===== src/rtl/trdb_resync_ctrl.sv =====
// rtl/trdb_resync_ctrl.sv - trace resync request controller (branch-map flush + sync packet)
//
// Purpose:
//   Watches the resync counter status and asks the packetizer for a sync
//   packet when one is owed. Unreported branches are flushed first (format
//   01) so the sync packet (format 11) starts from an empty branch map. A
//   pre-emptive flush is issued one count before the sync becomes due.
//
// Ports:
//   clk_i, rst_ni         clock, asynchronous active-low reset
//   trace_enabled_i       trace qualified by filter; low aborts any request
//   gt_resync_max_i       resync counter at max, sync owed (sampled in IDLE)
//   et_resync_max_i       resync counter one below max (sampled in IDLE)
//   iretire_i             qualified instruction retired
//   branch_map_cnt_i      unreported branches held in the branch map
//   packet_valid_o        registered packet request
//   packet_format_o       registered format: 01 flush, 11 sync
//   packet_ready_i        packetizer accepts the request
//   packet_emitted_o      valid && ready, feeds the resync counter
//   resync_rst_o          one-cycle pulse after an accepted sync packet
//   resync_pending_o      a sync is owed and not yet accepted
//   timeout_o             one-cycle pulse when a stalled request is abandoned
//
// Configuration:
//   TRDB_RESYNC_TIMEOUT_EN  when defined, a stall watchdog abandons a request
//                           after TIMEOUT_CYCLES stalled cycles and returns
//                           to PENDING; when undefined, timeout_o is 0.

module trdb_resync_ctrl #(
    parameter int unsigned TIMEOUT_CYCLES = 255
) (
    input  logic       clk_i,
    input  logic       rst_ni,
    input  logic       trace_enabled_i,
    input  logic       gt_resync_max_i,
    input  logic       et_resync_max_i,
    input  logic       iretire_i,
    input  logic [5:0] branch_map_cnt_i,
    output logic       packet_valid_o,
    output logic [1:0] packet_format_o,
    input  logic       packet_ready_i,
    output logic       packet_emitted_o,
    output logic       resync_rst_o,
    output logic       resync_pending_o,
    output logic       timeout_o
);

    typedef enum logic [1:0] {
        IDLE    = 2'd0,
        PENDING = 2'd1,
        FLUSH   = 2'd2,
        SYNC    = 2'd3
    } state_e;

    localparam logic [1:0] FMT_NONE  = 2'b00;
    localparam logic [1:0] FMT_FLUSH = 2'b01;
    localparam logic [1:0] FMT_SYNC  = 2'b11;

    state_e     state_q, state_d;
    logic       gt_seen_q, gt_seen_d;
    logic       valid_q, valid_d;
    logic [1:0] format_q, format_d;
    logic       resync_rst_q, resync_rst_d;
    logic       timeout_q, timeout_d;
    logic       handshake;
    logic       stall_expired;

    assign handshake = valid_q && packet_ready_i;

`ifdef TRDB_RESYNC_TIMEOUT_EN
    localparam logic [15:0] STALL_LAST = 16'(TIMEOUT_CYCLES - 1);

    logic [15:0] stall_cnt_q, stall_cnt_d;

    // Fires on the TIMEOUT_CYCLES-th consecutive stalled cycle.
    assign stall_expired = valid_q && !packet_ready_i && (stall_cnt_q == STALL_LAST);

    always_comb begin
        stall_cnt_d = 16'd0;
        if (valid_q && !packet_ready_i && (state_d == state_q)) begin
            stall_cnt_d = stall_cnt_q + 16'd1;
        end
    end

    always_ff @(posedge clk_i or negedge rst_ni) begin
        if (!rst_ni) begin
            stall_cnt_q <= 16'd0;
        end else begin
            stall_cnt_q <= stall_cnt_d;
        end
    end
`else
    logic unused_timeout_cfg;

    assign stall_expired      = 1'b0;
    assign unused_timeout_cfg = (TIMEOUT_CYCLES != 0);
`endif

    always_comb begin
        state_d   = state_q;
        gt_seen_d = gt_seen_q;

        unique case (state_q)
            IDLE: begin
                if (trace_enabled_i) begin
                    if (gt_resync_max_i) begin
                        state_d = PENDING;
                    end else if (et_resync_max_i && (branch_map_cnt_i != 6'd0)) begin
                        state_d = FLUSH;
                    end
                end
            end
            PENDING: begin
                // Wait for a retirement so the sync carries a fresh address.
                if (iretire_i) begin
                    state_d = (branch_map_cnt_i != 6'd0) ? FLUSH : SYNC;
                end
            end
            FLUSH: begin
                if (handshake) begin
                    state_d = gt_seen_q ? SYNC : PENDING;
                end else if (stall_expired) begin
                    state_d = PENDING;
                end
            end
            SYNC: begin
                if (handshake) begin
                    state_d = IDLE;
                end else if (stall_expired) begin
                    state_d = PENDING;
                end
            end
            default: state_d = IDLE;
        endcase

        if (!trace_enabled_i) begin
            state_d = IDLE;
        end

        // PENDING always means a sync is owed, so any flush issued from there
        // (including after a pre-emptive flush or a timeout) chains into SYNC.
        if (state_d == IDLE) begin
            gt_seen_d = 1'b0;
        end else if (state_d == PENDING) begin
            gt_seen_d = 1'b1;
        end

        valid_d  = (state_d == FLUSH) || (state_d == SYNC);
        format_d = (state_d == SYNC)  ? FMT_SYNC :
                   (state_d == FLUSH) ? FMT_FLUSH : FMT_NONE;

        // An accepted sync clears the counter even if trace drops that cycle.
        resync_rst_d = handshake && (state_q == SYNC);
        timeout_d    = stall_expired && trace_enabled_i;
    end

    always_ff @(posedge clk_i or negedge rst_ni) begin
        if (!rst_ni) begin
            state_q      <= IDLE;
            gt_seen_q    <= 1'b0;
            valid_q      <= 1'b0;
            format_q     <= FMT_NONE;
            resync_rst_q <= 1'b0;
            timeout_q    <= 1'b0;
        end else begin
            state_q      <= state_d;
            gt_seen_q    <= gt_seen_d;
            valid_q      <= valid_d;
            format_q     <= format_d;
            resync_rst_q <= resync_rst_d;
            timeout_q    <= timeout_d;
        end
    end

    assign packet_valid_o   = valid_q;
    assign packet_format_o  = format_q;
    assign packet_emitted_o = handshake;
    assign resync_rst_o     = resync_rst_q;
    assign timeout_o        = timeout_q;
    assign resync_pending_o = (state_q == PENDING) || (state_q == SYNC) ||
                              ((state_q == FLUSH) && gt_seen_q);

endmodule


===== config.mk =====
export PLATFORM = asap7
export DESIGN_NAME = trdb_resync_ctrl
export DESIGN_NICKNAME = d
export VERILOG_FILES = /design/src/rtl/trdb_resync_ctrl.sv
export SDC_FILE = /design/constraint.sdc
export NUM_CORES = 1
export LEC_CHECK = 0
export BUFFER_PORTS_ARGS = -buffer_cell BUFx2_ASAP7_75t_R
export CORE_AREA = 1 1 5.1 5.3
export CORNER = BC
export DETAILED_ROUTE_END_ITERATION = 10
export DIE_AREA = 0 0 6.1 6.3
export PLACE_DENSITY_LB_ADDON = 0.05
export SYNTH_ARGS = -nofsm -noshare
export SYNTH_HDL_FRONTEND = slang
export SYNTH_SLANG_ARGS = --single-unit
export TNS_END_PERCENT = 50

===== constraint.sdc =====
# times in ps, capacitances in fF
create_clock -name clk_i -period 220 [get_ports clk_i]
set_clock_uncertainty 15 [all_clocks]
set_input_delay 22 -clock clk_i [delete_from_list [all_inputs] [get_ports clk_i]]
set_output_delay 22 -clock clk_i [all_outputs]
set_load 0.5 [all_outputs]

=== After elaboration in Yosys (flattened, before gate mapping) ===
Index checks and enable logic that the tools add are counted.

* Register bits: 7
* Input bits: 13
* Output and inout port bits: 7

* Eq/ne operators: 6
* Mux-type cells: 13
* Reduce and logical (&&, ||, !) cells: 11

{| class="wikitable"
|+ Operators by type and width
! operator !! count
|-
| 2-bit 2-to-1 mux || 8
|-
| 2-bit == test (second input constant) || 4
|-
| 2-bit case mux with 4 select lines || 1
|-
| 6-bit nonzero test || 1
|-
| 2-bit by 1-bit == test with 1-bit output (second input constant) || 2
|-
| 1-bit logical AND || 4
|-
| 2-bit logical NOT || 2
|-
| 1-bit 2-to-1 mux || 4
|-
| 1-bit logical OR || 3
|-
| 2-bit nonzero test || 1
|}

=== Logic depth before layout (Yosys ltp) ===
Gate-level depths: netlist (run 1).

* Depth in word-level cells: 9
* Mapped depth: 5

=== Least setup slack after synthesis (run 1) ===
No wires, ideal clock.

* Path type: register -> register
* Start point: register state_q[0]
* End point: register gt_seen_q
* Arrival time: 135.2 ps
* Setup slack: 54.9 ps
* Cell stages (with the launch flop): 5
* Path buffers: 0
* Path through: DFFASRHQNx1 -> INVx1 -> AND3x1 -> AO221x1 -> AO32x1

* Cells in the longest elaborated chain, start to end: 6

{| class="wikitable"
|+ RTL lines
! item !! line !! source
|-
| start, declared || 59 || <nowiki>state_e state_q, state_d;</nowiki>
|-
| start signal, assigned || 166 || <nowiki>state_q <= state_d;</nowiki>
|-
| 2-bit 2-to-1 mux || 108 || <nowiki>end else if (et_resync_max_i && (branch_map_cnt_i != 6'd0)) begin</nowiki>
|-
| 2-bit 2-to-1 mux || 106 || <nowiki>if (gt_resync_max_i) begin</nowiki>
|-
| 2-bit case mux with 4 select lines * || 103 || <nowiki>unique case (state_q)</nowiki>
|-
| 2-bit 2-to-1 mux * || 136 || <nowiki>if (!trace_enabled_i) begin</nowiki>
|-
| 2-bit by 1-bit == test with 1-bit output or 2-bit logical NOT (tied branches) || 144, 142 ||
|-
| 2-bit nonzero test (no source line) or 1-bit 2-to-1 mux (tied branches) || n/a ||
|-
| end signal, assigned || 167 || <nowiki>gt_seen_q <= gt_seen_d;</nowiki>
|-
| end, declared || 60 || <nowiki>logic gt_seen_q, gt_seen_d;</nowiki>
|}

Mark *: on every way between the ends. The rest lies on a longest branch, timed or not.
A chain may end at the register's enable or synchronous reset.

=== Final worst setup path (run 1) ===
* Start point: register valid_q (netlist: packet_valid_o)
* End point: output packet_emitted_o

* Cells in the longest elaborated chain, start to end: 1

{| class="wikitable"
|+ RTL lines
! item !! line !! source
|-
| start, declared || 61 || <nowiki>logic valid_q, valid_d;</nowiki>
|-
| start signal, assigned || 168 || <nowiki>valid_q <= valid_d;</nowiki>
|-
| 1-bit logical AND || 68 || <nowiki>assign handshake = valid_q && packet_ready_i;</nowiki>
|-
| end, declared || 42 || <nowiki>output logic packet_emitted_o,</nowiki>
|}

No other way between the ends.

==> flow_summary_export.csv, run 1 <==
group,metric,value,unit
run_status,outcome,"complete, no violations",
global_route,grt_pass1_vias,428,
global_route,grt_use_total,3.50,%
flow_run,max_cap_viol_count,0,
placed_design,hpwl,84.2,um
clock_network,root_buffer,"BUFx2",
sta,slew_headroom,84.8,%
routing,wirelength,100,um
floorplan,start_util,30.0,%
clock_network,numCtsBuffers,3,
final_layout,final_cell_mix,"27 x BUFx2, 6 x INVx1, 5 x DFFASRHQNx1, 5 x TIEHIx1",
routing,via_count,427,
clock_network,cts_setup_buffers,0,
placed_design,portBuffers,18,
sta,rsz0062_at_grt,"no",
placed_design,dp_cells,86,
logic_synthesis,yosysTopAreaCell,"DFFASRHQNx1",
worst_setup_path,crit_required,183,ps
global_route,grt-ovfl-total,0,
logic_synthesis,yosysUniqueCellTypes,20,
logic_synthesis,ys_ff_latch,5,
pwr,leakagePower,3.15,nW
sta,slew_viol_final,0,
clock_network,cts_resized,0,
final_layout,drive_above_1_share,52.3,%
final_layout,fillers,98,
routing,dr.pass1.iters,2,
worst_setup_path,slowest_stage,"DFFASRHQNx1",
routing,drt_iter0_markers,9,
worst_setup_path,r2r_setup_slack,46,ps
hold_path,holdPathEnd,"packet_valid_o",
worst_setup_path,slowest_delay,59,ps
worst_setup_path,worstPathCellList,"INVx2 > AND2x2 > BUFx2",
routing,routed.top_layer,"M5",
routing,avgRoutedWirePerCell,1.05,um
pwr,power_density,13400,nW/um2
final_layout,seqCellArea,1.90,um2
floorplan,coreArea,16.4,um2
logic_synthesis,netlist_area,4.91,um2
placed_design,gp_congestion,0.486,
worst_setup_path,cp_max_fo,7,
worst_setup_path,crit_path_end_kind,"output pin",
floorplan,die_x,6.10,um
sta,tns,0,ps
clock_network,tritoncts,"done",
final_layout,multi_input_area,2.38,um2
pwr,vdd.ir_drop.worst,3.62,mV
sta,timing.final.ws_setup,45.5,ps
sta,tightest_slew,48.7,ps
clock_network,path_clk_slew,8,ps
worst_setup_path,r2r-end,"gt_seen_q",
final_layout,n_antenna_cell,0,
logic_synthesis,syn_area_per_cell,0.133,um2
clock_network,clk_path_buf_depth,2,
worst_setup_path,crit_type,"reg2out",
global_route,grt_pass1_wl,164,um
clock_network,htreeDepth,1,
clock_network,numClockSinks,5,
final_layout,layout.nets,79,
routing,drc,0,
routing,wl_m2,36,um
routing,dr_wl_m4,16,um
routing,wl_m3,39,um
hold_path,worstHoldPathType,"in2reg",
clock_network,postCtsHoldBufs,5,
routing,ant_nets,0,
sta,fmax,5730,MHz
placed_design,dp_slack,48.9,ps
worst_setup_path,crit_arrival,138,ps
floorplan,io-pin-count,20,
floorplan,die_h,6.30,um
sta,final_hold_viol_count,0,
final_layout,fin_cells,95,
logic_synthesis,ys_top_cells_by_area,"DFFASRHQNx1 39%, AOI211x1 11%, AND2x2 5.3%",
logic_synthesis,ys_warn_count,1,
clock_network,clock_latency,26,ps
routing,vias_per_cell,4.49,
hold_path,holdPathStages,3,
sta,min_period_over_period,79.3,%
worst_setup_path,r2r_start,"state_q[0]",
hold_path,min_from,"trace_enabled_i",
final_layout,final_common_cell,"BUFx2",
floorplan,die-area,38.4,um2
sta,setup_violations,0,
logic_synthesis,yosysTopAreaCellShare,38.6,%
final_layout,area_growth_syn_to_layout,56.7,%
placed_design,placed_cell_area,7.04,um2
logic_synthesis,postSynthCellCount,37,
sta,worst_hold_slack,6.69,ps
floorplan,rows,15,
logic_synthesis,ys_seq_area_share,38.6,%
sta,fin_crit,175,ps
global_route,grt_start_max_net_pins,8,
final_layout,final_cell_area,7.70,um2
worst_setup_path,worstSetupStartpointType,"register",
worst_setup_path,r2r_cells,4,
[flip-flops by register name, indices dropped and copies added (netlist names)]
name / count
state_q: 1
resync_rst_o: 1
packet_format_o: 1
packet_valid_o: 1
gt_seen_q: 1
[stage by stage]
stage | total power [W] | utilization, %
2_1_floorplan | 0.0000538 | -
3_3_place_gp | 0.0000643 | 42.9
3_5_place_dp | 0.0000641 | 42.9
4_1_cts | 0.000104 | 46.9
5_1_grt | 0.000107 | 46.9
6_report | 0.000103 | 46.9
[cell usage after synthesis, drive strengths merged]
library cell  count
AND2              3
AND3              2
AND4              1
AO221             1
AO31              1
AO32              1
AOI211            3
BUF               3
DFFASRHQN         5
INV               7
NAND2             2
NOR2              1
OA211             1
OAI21             2
OR3               1
OR4               1
TIEHI             1
TIELO             1
[worst max path at each step]
stage | cells after the start | endpoint | start
final | 3 | packet_emitted_o | packet_valid_o
after detailed placement | 4 | gt_seen_q | state_q[0]
after global placement | 4 | gt_seen_q | state_q[0]
after global routing | 3 | packet_emitted_o | packet_valid_o
after CTS | 3 | packet_emitted_o | packet_valid_o
after floorplan | 4 | gt_seen_q | state_q[0]
[area by class of cell]
| type | instances | area share, % |
|---|---|---|
| repair buffers | 23 | 21.8 |
| flip-flops and latches | 5 | 24.6 |
| inverters | 7 | 4.17 |
| tie cells | 6 | 3.41 |
| multi-input cells | 20 | 30.9 |
| well taps | 30 | 11.4 |
| clock buffers | 4 | 3.79 |
[kinds of logic (layout without fill, tap and decap cells)]
logic type	after synthesis	count (layout)	share of synthesized area, %
compound gates	9	9	27.9
buf+inv	10	34	11.3
flops	5	5	38.6
other cells	2	6	1.78
simple gates	11	11	20.5
[where the power goes]
| part | internal [W] | total, W | switching, W | leakage (nW) |
|---|---|---|---|---|
| clock network | 0.0000238 | 0.0000375 | 0.0000137 | 0.174 |
| logic | 0.0000172 | 0.0000324 | 0.0000152 | 2.45 |
| registers | 0.0000281 | 0.0000329 | 0.00000477 | 0.529 |
| total | 0.0000691 | 0.000103 | 0.0000337 | 3.15 |
[critical path, delay by kind of cell (launching register included)]
kind | cells | cell delay (ps)
flops | 1 | 59
buf+inv | 2 | 34
simple gates | 1 | 19
[routing by layer]
metal / track usage (%) / vias to the layer above
M3: 5.04 / 33
M6: 0 / 0
M2: 7.42 / 211
M1: - / 173
M7: 0 / -
M4: 2.98 / 10
M5: 2.39 / 0
No activity file was read; power rests on OpenSTA's default activity.
==> run 2: changes to the inputs <==
- clock period: 220 -> 140 ps (I/O delays scaled with it)
==> run 2 against run 1 <==
  * The flow now finishes with violations (setup timing)
  * Clock power increased by 57%
  * Flip-flop and latch count unchanged
  * First-iteration DRC count decreased by 89%
  * Hold slack got worse by 5.0 ps
  * Non-clock buffer count increased by 14
  * Sequential power increased by 47%
  * Global-route usage increased by 0.54 points
  * Utilization increased by 9.3 points
  * Die area unchanged
  * Register-to-register slack got worse by 66 ps
  * Via count increased by 11%
  * Critical path type is now reg2reg
==> flow_summary_export.csv, run 2 (synthesis results as in run 1) <==
group,metric,value,unit
worst_setup_path,r2r_start,"packet_valid_o",
worst_setup_path,crit_type,"reg2reg",
worst_setup_path,crit_path_end_kind,"register",
pwr,switchingPower,0.0000591,W
routing,ant_nets,0,
final_layout,final_common_cell,"BUFx2",
clock_network,clock_latency,26,ps
floorplan,rows,15,
floorplan,die_x,6.10,um
run_status,outcome,"finished, violations left",
routing,vias_per_cell,4.33,
sta,slew_headroom,89.9,%
worst_setup_path,r2r_setup_slack,-20,ps
final_layout,drive_above_1_share,64.6,%
sta,min_period_over_period,114,%
placed_design,portBuffers,18,
pwr,p_sw_share,30.9,%
routing,via_count,472,
floorplan,coreArea,16.4,um2
sta,fin_crit,160,ps
sta,setup_violations,9,
clock_network,path_clk_slew,9,ps
sta,slew_viol_final,0,
clock_network,htreeDepth,1,
global_route,grt_use_total,4.04,%
clock_network,tritoncts,"done",
worst_setup_path,r2r_cells,5,
global_route,grt_pass1_vias,484,
sta,tns,-101,ps
worst_setup_path,r2r-end,"gt_seen_q",
global_route,grt-ovfl-total,0,
placed_design,dp_slack,-18.1,ps
routing,dr.pass1.iters,2,
clock_network,root_buffer,"BUFx2",
global_route,grt_start_max_net_pins,6,
placed_design,dp_cells,96,
final_layout,layout.nets,93,
pwr,leakagePower,4.74,nW
final_layout,fin_cells,109,
floorplan,die_h,6.30,um
pwr,power_frac_comb,43.9,%
routing,drc,0,
sta,timing.final.ws_setup,-19.8,ps
sta,fmax,6260,MHz
sta,final_hold_viol_count,0,
final_layout,final_cell_mix,"23 x BUFx2, 18 x BUFx3, 5 x INVx1, 5 x DFFASRHQNx1, 5 x TIEHIx1",
run_status,violations,"setup timing",
pwr,vdd.ir_drop.worst,4.92,mV
sta,rsz0062_at_grt,"yes",
worst_setup_path,worstSetupStartpointType,"register",
placed_design,placed_cell_area,8.05,um2
routing,avgRoutedWirePerCell,0.982,um
worst_setup_path,crit_arrival,166,ps
sta,tightest_slew,32.4,ps
pwr,seq_power_share,25.4,%
pwr,intPower,0.000132,W
worst_setup_path,cp_max_fo,4,
pwr,power_density,20700,nW/um2
flow_run,max_cap_viol_count,0,
final_layout,area_growth_syn_to_layout,87.9,%
routing,wirelength,107,um
placed_design,gp_congestion,0.489,
clock_network,clk_path_buf_depth,2,
pwr,power,0.000191,W
pwr,clkPwrFrac,30.8,%
clock_network,numClockSinks,5,
hold_path,worstHoldPathType,"in2async",
worst_setup_path,crit_required,146,ps
floorplan,start_util,30.0,%
floorplan,io-pin-count,20,
placed_design,hpwl,92.2,um
global_route,grt_pass1_wl,192,um
final_layout,final_cell_area,9.23,um2
routing,drt_iter0_markers,1,
floorplan,die-area,38.4,um2
clock_network,numCtsBuffers,3,
final_layout,n_antenna_cell,0,
## run 2: cell count changes in the layout (fill, tap and decap cells not counted)
cell / change
BUFx3: +18
AND3x4: +2
INVx1: -1
INVx2: +1
AND3x1: -2
BUFx2: -4
## run 2: metrics by stage
| stage | util [%] | hold WS (ps) |
|---|---|---|
| 2_1_floorplan | - | -17.9 |
| 3_3_place_gp | 49.1 | -0.261 |
| 3_5_place_dp | 49.1 | 0.267 |
| 4_1_cts | 55.7 | 1.21 |
| 5_1_grt | 56.3 | 1.14 |
| 6_report | 56.3 | 1.68 |
## run 2: what timing repair did
action                     4_1_cts  5_1_grt
hold buffers                     5        0
setup endpoints to repair        9        9
setup buffers                    3        1
hold endpoints to repair         6        0
gates resized for setup          5        0
pin swaps                        4        7
## run 2: final cells by class
type                            instances  area, um2
Fill cell                             103       7.17
Clock buffer                            4      0.292
Multi-Input combinational cell         20       2.61
Sequential cell                         5       1.90
Timing Repair Buffer                   37       2.96
Tie cell                                6      0.262
Tap cell                               30      0.875
Inverter                                7      0.335
## run 2: per-layer routing
layer | GRT usage, % | vias to the layer above | wire (um)
M1 | - | 201 | -
M2 | 7.84 | 228 | 38
M3 | 7.00 | 31 | 48
M4 | 2.52 | 12 | 11
M5 | 2.83 | 0 | 8
M6 | 0 | 0 | 0
M7 | 0 | - | 0
## run 2: power groups by stage
stage,Clock (W),Combinational (W),Sequential [W]
after floorplan,0,0.0000366,0.0000497
after global placement,0,0.0000696,0.0000513
after detailed placement,0,0.0000691,0.0000512
after CTS,0.0000599,0.0000819,0.0000493
after global routing,0.0000630,0.0000877,0.0000488
final,0.0000588,0.0000838,0.0000485
## run 2: worst max-delay path by stage
stage / start / endpoint / slack, ps / cells past startpoint
6_report: packet_valid_o / gt_seen_q / -20 / 5
5_1_grt: packet_valid_o / packet_emitted_o / -23 / 5
4_1_cts: packet_valid_o / gt_seen_q / -22 / 4
3_5_place_dp: packet_valid_o / gt_seen_q / -18 / 3
3_3_place_gp: packet_valid_o / gt_seen_q / -18 / 3
2_1_floorplan: state_q[0] / gt_seen_q / -13 / 4
## run 2: worst max-delay path: stages (launching register included)
cell         delay [ps]
DFFASRHQNx1          42
BUFx3                17
BUFx3                13
AND3x4               19
AO221x1              26
AO32x1               23
==> run 3: changes to the inputs <==
- HOLD_SLACK_MARGIN: unset -> 12.0
==> run 3 against run 2 <==
  * Largest cell class unchanged
  * Count of clock-buffer cells in the layout did not move
  * First-iteration DRC count stayed put
  * Combinational power up 3.1%
  * Flip-flop and latch count stayed put
  * The flow still finishes with violations (setup timing)
  * Register-to-register slack is essentially flat
  * Clock power is essentially flat
  * Highest routed layer unchanged
  * Cell count rose by 4.6%
==> flow_summary_export.csv, run 3 (synthesis results as in run 1) <==
group,metric,value,unit
worst_setup_path,crit_arrival,166,ps
floorplan,io-pin-count,20,
sta,setup_violations,9,
worst_setup_path,r2r-end,"gt_seen_q",
worst_setup_path,crit_required,146,ps
worst_setup_path,crit_path_end_kind,"register",
clock_network,clock_latency,26,ps
sta,tightest_slew,32.5,ps
final_layout,area_growth_syn_to_layout,95.3,%
pwr,power_density,20200,nW/um2
clock_network,root_buffer,"BUFx2",
worst_setup_path,crit_end,"gt_seen_q",
routing,via_count,501,
final_layout,n_antenna_cell,0,
clock_network,numCtsBuffers,3,
sta,fin_crit,160,ps
clock_network,path_clk_slew,9,ps
final_layout,fillers,111,
clock_network,htreeDepth,1,
routing,vias_per_cell,4.39,
worst_setup_path,r2r_cells,5,
pwr,leakagePower,5.01,nW
worst_setup_path,crit_type,"reg2reg",
floorplan,coreArea,16.4,um2
final_layout,layout.nets,98,
final_layout,final_cell_area,9.59,um2
final_layout,final_common_cell,"BUFx2",
global_route,grt-ovfl-total,0,
run_status,violations,"setup timing",
routing,ant_nets,0,
hold_path,worstHoldPathType,"in2reg",
routing,routed.top_layer,"M5",
worst_setup_path,r2r_start,"packet_valid_o",
worst_setup_path,cp_max_fo,4,
sta,slew_viol_final,0,
worst_setup_path,r2r_setup_slack,-20,ps
routing,dr_wl_m4,12,um
routing,drc,0,
global_route,grt_start_max_net_pins,6,
routing,wl_m3,53,um
clock_network,tritoncts,"done",
floorplan,die_h,6.30,um
clock_network,numClockSinks,5,
sta,slew_headroom,89.9,%
global_route,grt_use_total,4.12,%
sta,min_period_over_period,114,%
sta,final_hold_viol_count,0,
sta,timing.final.ws_setup,-20.0,ps
placed_design,gp_congestion,0.489,
placed_design,placed_cell_area,8.05,um2
placed_design,portBuffers,18,
global_route,grt_pass1_vias,503,
final_layout,final_cell_mix,"28 x BUFx2, 18 x BUFx3, 5 x INVx1, 5 x DFFASRHQNx1, 5 x TIEHIx1",
final_layout,fin_util,58.5,%
routing,dr.pass1.iters,2,
floorplan,rows,15,
flow_run,max_cap_viol_count,0,
sta,fmax,6250,MHz
floorplan,start_util,30.0,%
pwr,vdd.ir_drop.worst,4.96,mV
routing,avgRoutedWirePerCell,1.00,um
routing,wirelength,114,um
routing,wl_m2,39,um
final_layout,drive_above_1_share,66.7,%
placed_design,hpwl,92.2,um
floorplan,die-area,38.4,um2
worst_setup_path,crit_start,"packet_valid_o",
floorplan,die_x,6.10,um
routing,drt_iter0_markers,1,
clock_network,clk_path_buf_depth,2,
global_route,grt_pass1_wl,196,um
placed_design,dp_cells,96,
final_layout,fin_cells,114,
sta,rsz0062_at_grt,"yes",
run_status,outcome,"finished, violations left",
worst_setup_path,worstSetupStartpointType,"register",
-- run 3: metrics by stage --
step	setup WS (ps)	setup TNS, ps	hold slack (ps)	total power (W)
4_1_cts	-21.5	-115	12.5	0.000193
3_3_place_gp	-17.8	-69.2	-0.261	0.000121
2_1_floorplan	-13.2	-34.7	-17.9	0.0000863
6_report	-20.0	-102	12.8	0.000194
3_5_place_dp	-18.1	-66.4	0.267	0.000120
5_1_grt	-23.5	-133	13.0	0.000202
-- run 3: area by class of cell --
cell class	count	area, um2	share of cell area [%]
clock buffers	4	0.292	3.04
inverters	7	0.335	3.50
multi-input cells	20	2.61	27.2
flip-flops and latches	5	1.90	19.8
well taps	30	0.875	9.12
tie cells	6	0.262	2.74
repair buffers	42	3.32	34.7
-- run 3: per-layer routing --
layer / up-vias / track usage (%)
M1: 211 / -
M4: 12 / 2.75
M3: 31 / 7.24
M5: 0 / 2.83
M7: - / 0
M2: 247 / 7.72
M6: 0 / 0
-- run 3: power breakdown --
| group | total (W) | internal [W] | switching, W |
|---|---|---|---|
| Sequential | 0.0000485 | 0.0000442 | 0.00000426 |
| Combinational | 0.0000864 | 0.0000522 | 0.0000341 |
| Clock | 0.0000587 | 0.0000374 | 0.0000213 |
-- run 3: what timing repair did --
item,CTS,global route
pin swaps,4,7
hold endpoints to repair,8,0
resized for setup,5,0
setup buffers,3,1
hold buffers,10,0
setup endpoints to repair,9,9
-- run 3: critical path: stages (launching register included) --
cell,delay (ps)
DFFASRHQNx1,42
BUFx3,17
BUFx3,13
AND3x4,19
AO221x1,26
AO32x1,23
-- run 3: worst min-delay path by stage --
stage,endpoint,startpoint,slack [ps],cells after the start
floorplan,gt_seen_q,rst_ni,-18,0
global placement,resync_rst_o,rst_ni,-0.3,1
detailed placement,resync_rst_o,rst_ni,0.3,1
CTS,packet_format_o[1],rst_ni,12,5
global route,packet_format_o[1],rst_ni,13,5
finish,state_q[0],branch_map_cnt_i[1],13,4
